[config.mk]
export PLATFORM = ihp-sg13g2
export DESIGN_NAME = uart_tx_cfg
export DESIGN_NICKNAME = d
export VERILOG_FILES = /design/src/rtl/uart_pkg.sv /design/src/rtl/uart_baud_gen.sv /design/src/rtl/uart_tx_cfg.sv
export SDC_FILE = /design/constraint.sdc
export NUM_CORES = 1
export LEC_CHECK = 0
export BUFFER_PORTS_ARGS = -buffer_cell sg13g2_buf_4
export CAP_MARGIN = 20
export CORE_UTILIZATION = 48
export CTS_CLUSTER_SIZE = 4
export DETAILED_ROUTE_END_ITERATION = 7
export GPL_TIMING_DRIVEN = 0
export HOLD_SLACK_MARGIN = 0.06
export MAX_ROUTING_LAYER = Metal4
export PLACE_DENSITY = 0.69
export SYNTH_ARGS = -nofsm -noshare
export SYNTH_HDL_FRONTEND = slang
export SYNTH_SLANG_ARGS = --single-unit
export TNS_END_PERCENT = 30
[constraint.sdc]
create_clock -name clk -period 2 [get_ports clk]
set_input_delay 0.2 -clock clk [delete_from_list [all_inputs] [get_ports clk]]
set_output_delay 0.2 -clock clk [all_outputs]
set_load 0.005 [all_outputs]
[src/rtl/uart_pkg.sv]
// rtl/uart_pkg.sv - shared UART constants, FSM state encoding and width helper
package uart_pkg;

  localparam int PAR_NONE = 0;
  localparam int PAR_EVEN = 1;
  localparam int PAR_ODD  = 2;

  typedef enum logic [2:0] {
    ST_IDLE,
    ST_START,
    ST_DATA,
    ST_PARITY,
    ST_STOP
  } tx_state_e;

  // Number of bits needed to hold values 0..value-1
  function automatic int clog2(input int value);
    int result;
    result = 0;
    for (int i = 0; i < 31; i++) begin
      if ((1 << i) < value) begin
        result = i + 1;
      end
    end
    return result;
  endfunction

endpackage

[src/rtl/uart_baud_gen.sv]
// rtl/uart_baud_gen.sv - bit-period counter with a tick on the last cycle of each period
module uart_baud_gen
  import uart_pkg::*;
#(
  parameter int CLKS_PER_BIT = 434
) (
  input  logic clk,
  input  logic rst_n,
  input  logic clear,
  output logic tick
);

  localparam int CNT_W = clog2(CLKS_PER_BIT);
  localparam logic [CNT_W-1:0] CNT_LAST = CNT_W'(CLKS_PER_BIT - 1);

  logic [CNT_W-1:0] cnt_q;
  logic [CNT_W-1:0] cnt_d;

  // Wrap at the end of each period; clear restarts phase at a new frame
  always_comb begin
    cnt_d = cnt_q + 1'b1;
    if (clear || (cnt_q == CNT_LAST)) begin
      cnt_d = '0;
    end
  end

  // Counter register
  always_ff @(posedge clk or negedge rst_n) begin
    if (!rst_n) begin
      cnt_q <= '0;
    end else begin
      cnt_q <= cnt_d;
    end
  end

  assign tick = (cnt_q == CNT_LAST);

endmodule

[src/rtl/uart_tx_cfg.sv]
// rtl/uart_tx_cfg.sv - configurable UART transmitter (width, parity, stop bits, bit period)
module uart_tx_cfg
  import uart_pkg::*;
#(
  parameter int DATA_BITS    = 8,
  parameter int CLKS_PER_BIT = 434,
  parameter int PARITY       = 0,
  parameter int STOP_BITS    = 1
) (
  input  logic                 clk,
  input  logic                 rst_n,
  input  logic                 start,
  input  logic [DATA_BITS-1:0] data,
  output logic                 txd,
  output logic                 busy,
  output logic                 done
);

  if ((CLKS_PER_BIT < 2) || (PARITY < PAR_NONE) || (PARITY > PAR_ODD) ||
      !((STOP_BITS == 1) || (STOP_BITS == 2)) ||
      (DATA_BITS < 5) || (DATA_BITS > 9)) begin : g_bad_params
    $error("uart_tx_cfg: illegal parameter combination");
  end

  // Bit counter indexes data bits and, reused, stop bits
  localparam int BIT_W = clog2(DATA_BITS);
  localparam logic [BIT_W-1:0] LAST_BIT  = BIT_W'(DATA_BITS - 1);
  localparam logic [BIT_W-1:0] LAST_STOP = BIT_W'(STOP_BITS - 1);

  tx_state_e            state_q;
  logic [DATA_BITS-1:0] shift_q;
  logic [BIT_W-1:0]     bit_cnt_q;
  logic                 txd_q;
  logic                 busy_q;
  logic                 par_q;
  logic                 accept;
  logic                 tick;

  assign accept = start && !busy_q;

  uart_baud_gen #(
    .CLKS_PER_BIT(CLKS_PER_BIT)
  ) u_baud (
    .clk  (clk),
    .rst_n(rst_n),
    .clear(accept),
    .tick (tick)
  );

  // Frame sequencer; txd and busy are registered so the line never glitches
  always_ff @(posedge clk or negedge rst_n) begin
    if (!rst_n) begin
      state_q   <= ST_IDLE;
      shift_q   <= '0;
      bit_cnt_q <= '0;
      txd_q     <= 1'b1;
      busy_q    <= 1'b0;
      par_q     <= 1'b0;
    end else begin
      case (state_q)
        ST_IDLE: begin
          txd_q <= 1'b1;
          if (accept) begin
            state_q   <= ST_START;
            shift_q   <= data;
            bit_cnt_q <= '0;
            busy_q    <= 1'b1;
            txd_q     <= 1'b0;
          end
        end
        ST_START: begin
          if (tick) begin
            state_q   <= ST_DATA;
            txd_q     <= shift_q[0];
            par_q     <= ^shift_q;
            bit_cnt_q <= '0;
          end
        end
        ST_DATA: begin
          if (tick) begin
            if (bit_cnt_q == LAST_BIT) begin
              bit_cnt_q <= '0;
              if (PARITY != PAR_NONE) begin
                state_q <= ST_PARITY;
                txd_q   <= (PARITY == PAR_ODD) ? ~par_q : par_q;
              end else begin
                state_q <= ST_STOP;
                txd_q   <= 1'b1;
              end
            end else begin
              bit_cnt_q <= bit_cnt_q + 1'b1;
              shift_q   <= shift_q >> 1;
              txd_q     <= shift_q[1];
            end
          end
        end
        ST_PARITY: begin
          if (tick) begin
            state_q   <= ST_STOP;
            txd_q     <= 1'b1;
            bit_cnt_q <= '0;
          end
        end
        ST_STOP: begin
          if (tick) begin
            if (bit_cnt_q == LAST_STOP) begin
              state_q <= ST_IDLE;
              busy_q  <= 1'b0;
              txd_q   <= 1'b1;
            end else begin
              bit_cnt_q <= bit_cnt_q + 1'b1;
            end
          end
        end
        default: begin
          state_q <= ST_IDLE;
          busy_q  <= 1'b0;
          txd_q   <= 1'b1;
        end
      endcase
    end
  end

  assign txd  = txd_q;
  assign busy = busy_q;
  // Decoded from registers only: final stop bit, last cycle of its period
  assign done = (state_q == ST_STOP) && (bit_cnt_q == LAST_STOP) && tick;

endmodule

==> Word-level counts from Yosys, hierarchy flattened <==
Cells that the tools add are included.
{ "word_totals": {"ff_bits": 25, "out_inout_bits": 3, "word_cells": 73} }
{ "classes": {"n_addsub": 2, "eq_ne": 16, "muxes": 32, "bitwise_logic": 1, "reduce_logical": 16} }
{ "op_table": {"columns": ["cell", "n"], "rows": [
  ["$mux 3", 13],
  ["$mux 8", 3],
  ["$ne 2x2->1 const B", 8],
  ["$pmux 8 s2", 1],
  ["$pmux 3 s5", 1],
  ["$pmux 3 s4", 1],
  ["$mux 1", 10],
  ["$add 9x1->9 const B", 1],
  ["$eq 9x9->1 const B", 1],
  ["$mux 9", 1],
  ["$reduce_and 4->1", 2],
  ["$reduce_and 7->1", 1],
  ["$eq 3x2->1 const B", 2],
  ["$eq 3x3->1 const B", 2],
  ["$logic_not 3->1", 2],
  ["$reduce_and 6->1", 1],
  ["$pmux 1 s5", 1],
  ["$reduce_and 5->1", 1],
  ["$ne 2x1->1 const B", 2],
  ["$reduce_bool 4->1", 1],
  ["$add 3x1->3 const B", 1],
  ["$eq 3x1->1 const B", 1],
  ["$logic_and 1x1->1", 3],
  ["$pmux 1 s3", 1],
  ["other kinds (6)", 6]
]} }

==> Logic depth before layout (Yosys ltp) <==
Gate-level depths: netlist of the first run.
{ "logic_depth": {"ltp_word": 4, "depth_mapped": 6} }

==> Cells and area by module <==
From an unflattened synthesis of the first run, not the netlist that was laid out.
{ "hier_totals": {"hier_cells": 149, "area_unflattened_um2": 2559.9} }
{ "by_module_without_submodules": {"columns": ["module", "n_inst", "cells_per_inst", "area_each_um2"], "rows": [
  ["uart_tx_cfg", 1, 100, 1736.2],
  ["uart_baud_gen", 1, 49, 823.7]
]} }

==> Worst setup path after synthesis of the first run <==
No wires, ideal clock.
{ "synth_timing": {"kind": "register to register", "from": "register state_q[0]", "to": "register shift_q[1]", "t_arrival_ns": 0.893, "t_required_ns": 1.882, "setup_slack_ns": 0.989, "stages_incl_launch_ff": 6, "path_buffers": 1, "cell_sequence": "dfrbpq_1 -> nor2_2 -> a221oi_1 -> nand3b_1 -> buf_4 -> mux2_1"} }
{ "synth_between": {"elab_chain_cells": 3, "word_cells_on_any_way": 8, "classes_between": "eq/ne: 4; mux: 1; reduce/logical: 3"} }
{ "synth_lines": {"columns": ["element", "line", "text"], "rows": [
  ["from (decl)", "uart_tx_cfg.sv:30", "tx_state_e state_q;"],
  ["from (signal assigned)", "uart_tx_cfg.sv:53", "state_q <= ST_IDLE;"],
  ["from (signal assigned)", "uart_tx_cfg.sv:64", "state_q <= ST_START;"],
  ["from (signal assigned)", "uart_tx_cfg.sv:73", "state_q <= ST_DATA;"],
  ["$eq 3x2->1 or $logic_not 3->1 (tied branches)", "uart_tx_cfg.sv:60", "case (state_q)"],
  ["$ne 2x2->1 (no source line), or another cell as far along", null, null],
  ["$reduce_and 4->1 (no source line)", null, null],
  ["to (signal assigned)", "uart_tx_cfg.sv:65", "shift_q <= data;"],
  ["to (signal assigned)", "uart_tx_cfg.sv:92", "shift_q <= shift_q >> 1;"],
  ["to (decl)", "uart_tx_cfg.sv:31", "logic [DATA_BITS-1:0] shift_q;"]
]} }
Several ways; a longest one is shown, not always the timed one.
A chain may end at the register's enable or synchronous reset.

==> Worst setup path in the final report of the first run <==
{ "layout_timing": {"from": "register state_q[0]", "to": "output done"} }
{ "layout_between": {"elab_chain_cells": 3} }
{ "layout_lines": {"columns": ["element", "line", "text"], "rows": [
  ["$eq 3x3->1", "uart_tx_cfg.sv:127", "assign done = (state_q == ST_STOP) && (bit_cnt_q == LAST_STOP) && tick;"],
  ["$logic_and 1x1->1 (2 in series)", "uart_tx_cfg.sv:127", null],
  ["to (decl)", "uart_tx_cfg.sv:16", "output logic done"]
]} }
No other way between the ends.

==> impl_results.md, run 1 <==
* Status: completed
* Critical path's slowest cell: dfrbpq_1
* DR vias/cell at 6.22
* DP HPWL at around 2.9 mm
* Post-Route WL at ~3.8 mm
* Standard-cell rows at 18
* Hold Path Sink: busy$_DFFE_PN0P_
* Die H at 107 um
* Comb power frac at 0.097
* Pwr Density at around 400 nW/um^2
* Multi-input logic area at ~1200 sq um
* Cts bufs inserted at 5
* Critical path launch point type: flop
* Most common cell after layout, fill and taps aside: dfrbpq_1
* Critical path fanouts, max at 8
* Netlist cell types at 30
* Flop pwr share at 0.715
* CP max stage delay at 0.25 ns
* Gate Count Post-Synth at 140
* CTS tree: built
* Fin. Hold Viols at 0
* Final Slew Violations at 0
* Clock transition at the registers of the reported paths at 0.05 ns
* CTS sink cnt at 25
* Clock share of power at 0.188
* Max Cap Viol at 0
* Hold path start: start
* Actual slew at the worst max-slew pin at 0.249 ns
* Effective utilization at floorplan at 0.510
* Clock Path Buffers at 2
* Tmin final at 1.33 ns
* Synthesized area per cell at 17.6 sq um
* Clk_skew at 0.00666 ns
* WL/cell at approximately 22 um
* Root buffer cell: buf_4
* First-pass GRT wire length at 6.65 mm
* Max VDD drop at approximately 1.6 mV
* FF+latch area at about 1200 sq um
* Pre-antenna DRT Iters at 4
* Synth warn at 1
* RR Endpoint: shift_q[1]$_DFFE_PN0P_
* CP Cell Sequence: or2_1 -> nor4_1 -> nand4_1 -> nor2_1 -> buf_4
* Fmax at around 750 MHz
* Unrepaired setup endpoints after global routing: false
* Reg2reg setup slack at 0.71 ns
* Number of antenna violations at the first check in global routing at 0
* Vias in the first global route at between 1000 and 1500
* CP Buf/Inv Count at 1
* CTS Hold Bufs at 0
* IO Count at 14
* Final ANT Viol Nets at 0
* Hold Path Class: in2reg
* Final Power at 1120 uW
* Final Cycle Share at 0.664
* Worst Path Required at 1.80 ns
* GR Overflow Total at 0
* Worst setup EP type: primary output
* Placed insts at 160
* Top cells by area, synth: dfrbpq_1 (50%), mux2_1 (12%), nor2_1 (5.3%), o21ai_1 (5.2%), nand2_1 (2.7%)
* DR iter-0 viols at 90
* Final setup fails at 0
* R2R cell count at 6
* Post-synth top area cell: dfrbpq_1
* Die Span X at 107 um
* Port-buffer cells at 13
* Syn-to-layout area delta at 13.3%
* Resized cells post-CTS at 0
* CP delay by family, top: simple AND/OR/NAND/NOR gates
* Switching share of total power at 0.185
* Fill cell count at 259
* Static Leak at 0.143 uW
* RePlAce Congestion at 0.579
* Reg2reg start: state_q[0]$_DFFE_PN0P_
* Overall track demand over capacity in global routing at 0.0750
* H-tree Lvls at 2
* Hold path cells at 3
* Int Pwr at roughly 900 uW
* DRC viols at 0
* Post-synthesis cell area at 2460 sq um
* Largest net degree at the start of global routing at 9
* Sum Neg Setup Slack at 0 ns
* Synth Net Count at about 150
* Most frequent cells in the layout: dfrbpq_1 (25), buf_4 (20), nor2_1 (18)
* Worst skew pair latency at 0.20 ns
* Post-synth top area share at 0.497
* Vias post-DR at between 1000 and 1500
* Ant. Diodes at 0
* #FFs+latches synth at 25
* Max-slew headroom at 0.901
* Core Util, Final at 0.578
* Post-CTS Setup Bufs at 0
* CP Class: reg2out
* Die area at 11400 sq um
* Net switching power at 208 uW
* Num tapcells at 0
* Final Non-Filler Cells at around 170
* Share of cells above drive strength 1 at 0.161
* Max-fanout violation count at 0
* Total Nets Final at approximately 180
* Core ar. at 4830 sq um
* Seq/Total Area, Yosys at 0.497
* WP data arrival at 1.13 ns
-- power by group through the flow --
stage               clock (uW)  combinational (uW)  sequential (uW)
global route               239                 122              809
global placement             0                 101              810
floorplan                    0                78.1              803
CTS                        218                 110              802
detailed placement           0                 108              811
finish                     211                 109              803
-- metrics by stage --
step                      instance area, sq um  hold WS (ns)  worst slack (ns)
after floorplan                           2460         0.291             0.989
final                                     2790         0.222             0.672
after global placement                    2650         0.300             0.817
after CTS                                 2790         0.218             0.662
after global routing                      2790         0.225             0.585
after detailed placement                  2700         0.306             0.730
-- worst min-delay path: stages --
cell and delay (ns):
buf_4 0.06, a21oi_1 0.07, o21ai_1 0.06
-- worst max path at each step --
stage | cells after the start | from | to
2_1_floorplan | 5 | state_q[0]$_DFFE_PN0P_ | shift_q[1]$_DFFE_PN0P_
3_3_place_gp | 5 | state_q[0]$_DFFE_PN0P_ | shift_q[6]$_DFFE_PN0P_
3_5_place_dp | 6 | state_q[0]$_DFFE_PN0P_ | shift_q[6]$_DFFE_PN0P_
4_1_cts | 5 | state_q[0]$_DFFE_PN0P_ | done
5_1_grt | 6 | state_q[0]$_DFFE_PN0P_ | shift_q[6]$_DFFE_PN0P_
6_report | 5 | state_q[0]$_DFFE_PN0P_ | done
-- cells in the mapped netlist (all sizes together) --
cell type   n
a21o        3
a21oi       6
a221oi      2
and2        3
and3        2
and4        1
buf         3
dfrbpq     25
inv         7
mux2       16
nand2      10
nand2b      2
nand3       4
nand3b      1
nand4       2
nor2       20
nor2b       3
nor3        5
nor4        1
o21ai      14
or2         1
or3         1
xnor2       4
xor2        4
-- registers in the layout, summed over array words and instances, names as in the netlist --
name and cells:
state_q 3, bit_cnt_q 3, busy 1, u_baud.cnt_q 9, shift_q 8, txd 1
-- kinds of logic after synthesis --
family,synth area share
buf+inv,0.0302
compound gates,0.103
mux,0.118
simple gates,0.205
xor+xnor,0.0471
flops,0.497
-- metal layers --
layer / wire, um / GRT usage
Metal5: 0 / -
Metal2: 2060 / 0.135
Metal4: 78 / 0
Metal3: 1630 / 0.0863
-- layout make-up --
cell class	count	share of cell area
Inverter	7	0.0136
Sequential cell	25	0.439
Buffer	3	0.0130
Clock inverter	3	0.00585
Timing Repair Buffer	20	0.0858
Clock buffer	5	0.0260
Multi-Input combinational cell	105	0.417
No activity file was read; power rests on OpenSTA's default activity.
==> run 2: changes to the inputs <==
Settings changed: PLACE_DENSITY 0.69 to 0.72.
Clock period 2 ns to 1.2 ns, I/O delays scaled along.
==> impl_results.md, run 2 (synthesis results as in run 1) <==
* Final setup fails at 0 (unchanged)
* DR iter-0 viols at 64 (-29%)
* Vias post-DR at 1077 (+3.1%)
* WP data arrival at 1.01 ns (-0.12 ns)
* Die H at 107 um (unchanged)
* Max reg flops at 9 (unchanged)
* Effective utilization at floorplan at 0.510 (unchanged)
* Share of cells above drive strength 1 at 0.226 (+0.0653)
* Core ar. at 4830 sq um (unchanged)
* Metal4 wire length at 88 um (+13%)
* Worst Path Required at 1.08 ns (-0.72 ns)
* Fin. Hold Viols at 0 (unchanged)
* Pre-antenna DRT Iters at 4 (unchanged)
* Number of antenna violations at the first check in global routing at 0 (unchanged)
* Metal3 WL at 1.67 mm (+2.3%)
* GR Overflow Total at 0 (unchanged)
* Tmin final at 1.13 ns
* Biggest regs: u_baud.cnt_q (9), shift_q (8)
* Clock transition at the registers of the reported paths at 0.05 ns (about the same)
* Pwr Density at 647 nW/um^2 (+61%)
* Clk_skew at 0.00446 ns (-0.00220 ns)
* Port-buffer cells at 13 (unchanged)
* Switching share of total power at 0.181 (-0.00458)
* DP HPWL at 2.91 mm (+1.5%)
* Final Slew Violations at 0 (unchanged)
* RePlAce Congestion at 0.585 (+0.97%)
* Fill cell count at 251 (-3.1%)
* Largest net degree at the start of global routing at 9 (unchanged)
* Int Pwr at 1540 uW (+68%)
* H-tree Lvls at 2 (unchanged)
* IO Count at 14 (unchanged)
* Final Non-Filler Cells at 177 (+5.4%)
* Num tapcells at 0 (unchanged)
* Critical path fanouts, max at 7 (-1)
* Ant. Diodes at 0 (unchanged)
* CP Class: reg2out
* Max-fanout violation count at 0 (unchanged)
* Total Nets Final at 187 (+5.1%)
* Die area at 11400 sq um (unchanged)
* Actual slew at the worst max-slew pin at 0.243 ns (-0.00575 ns)
* Most flops, register: u_baud.cnt_q
* Overall track demand over capacity in global routing at 0.0746 (-0.000392)
* Flop pwr share at 0.717 (+0.002)
* WL/cell at 22.4 um (-0.20%)
* CTS sink cnt at 25 (unchanged)
* Max VDD drop at 4.17 mV (+160%)
* Post-Route WL at 3.96 mm (+5.1%)
* Static Leak at 0.138 uW (-3.0%)
* Cts bufs inserted at 5 (unchanged)
* Syn-to-layout area delta at 18.0%
* Clock share of power at 0.184 (-0.004)
* Max-slew headroom at 0.903 (+0.00229)
* Comb power frac at 0.098 (about the same)
* DRC viols at 0 (unchanged)
* Die Span X at 107 um (unchanged)
* Critical path launch point type: flop
* Status: completed
* Clock Path Buffers at 2 (unchanged)
* Final ANT Viol Nets at 0 (unchanged)
* Fmax at 882 MHz
* CTS tree: built
* Final Power at 1880 uW (+67%)
* Standard-cell rows at 18 (unchanged)
* Vias in the first global route at 1140 (+3.9%)
* Core Util, Final at 0.601 (+0.0236)
* CTS Hold Bufs at 0 (unchanged)
* Worst skew pair latency at 0.20 ns (about the same)
* Net switching power at 340 uW (+63%)
* Root buffer cell: buf_4
* Most common cell after layout, fill and taps aside: buf_4
* Placed insts at 160 (unchanged)
* DR vias/cell at 6.08 (-2.2%)
* First-pass GRT wire length at 6.58 mm (-1.1%)
* Worst setup EP type: primary output
* Most frequent cells in the layout: buf_4 (21), nor2_1 (18), dfrbpq_1 (17)
* Max Cap Viol at 0 (unchanged)
* Hold Path Class: in2reg
* Final Cycle Share at 0.945
* DRT Metal2 WL at 2.21 mm (+7.2%)
run 2: through the flow:
step / TNS (ns) / cell area (sq um) / setup WS, ns / hold WS, ns
finish: 0 / 2910 / 0.0656 / 0.150
global route: -0.0478 / 2910 / -0.0462 / 0.140
CTS: 0 / 2830 / 0.0216 / 0.144
detailed placement: -0.519 / 2700 / -0.115 / 0.306
global placement: 0 / 2650 / 0.0222 / 0.300
floorplan: 0 / 2460 / 0.189 / 0.217
run 2: per-layer routing:
metal | part of all wire | track usage | up-vias
Metal1 | - | - | 578
Metal4 | 0.022 | 0.00130 | 0
Metal5 | 0 | - | -
Metal2 | 0.56 | 0.134 | 481
Metal3 | 0.42 | 0.0854 | 18
run 2: area by class of cell:
cell class	instances	area, sq um	share of cell area
Sequential cell	25	1240	0.426
Multi-Input combinational cell	105	1170	0.403
Timing Repair Buffer	29	323	0.111
Clock buffer	5	72.6	0.0250
Buffer	3	45.4	0.0156
Inverter	7	38.1	0.0131
Clock inverter	3	16.3	0.00562
run 2: worst max-delay path, cell delays in order, from the launching register on:
cell	delay (ns)
dfrbpq_2	0.21
or2_1	0.14
nor4_1	0.13
nand4_1	0.14
nor2_1	0.09
buf_4	0.11
run 2: final timing paths:
path	cells past startpoint	slack (ns)	end	from
worst max-delay path	5	0.07	done	state_q[0]$_DFFE_PN0P_
worst min-delay path	3	0.15	busy$_DFFE_PN0P_	start
worst max register to register	7	0.08	shift_q[4]$_DFFE_PN0P_	u_baud.cnt_q[7]$_DFF_PN0_
worst min register to register	1	0.30	u_baud.cnt_q[0]$_DFF_PN0_	u_baud.cnt_q[0]$_DFF_PN0_
max in group asynchronous	3	0.65	bit_cnt_q[2]$_DFFE_PN0P_	rst_n
min in group asynchronous	2	0.24	shift_q[7]$_DFFE_PN0P_	rst_n
run 2: power by group through the flow:
stage	clock network, uW	registers [uW]	logic (uW)
floorplan	0	1340	130
global placement	0	1350	168
detailed placement	0	1350	177
CTS	359	1340	179
global route	396	1360	207
finish	346	1350	185
run 2: timing repair:
item	in CTS	in global routing
resized for setup	4	12
pin swaps	3	5
setup buffers	3	6
hold endpoints to repair	0	0
endpoints found under the setup margin	14	14
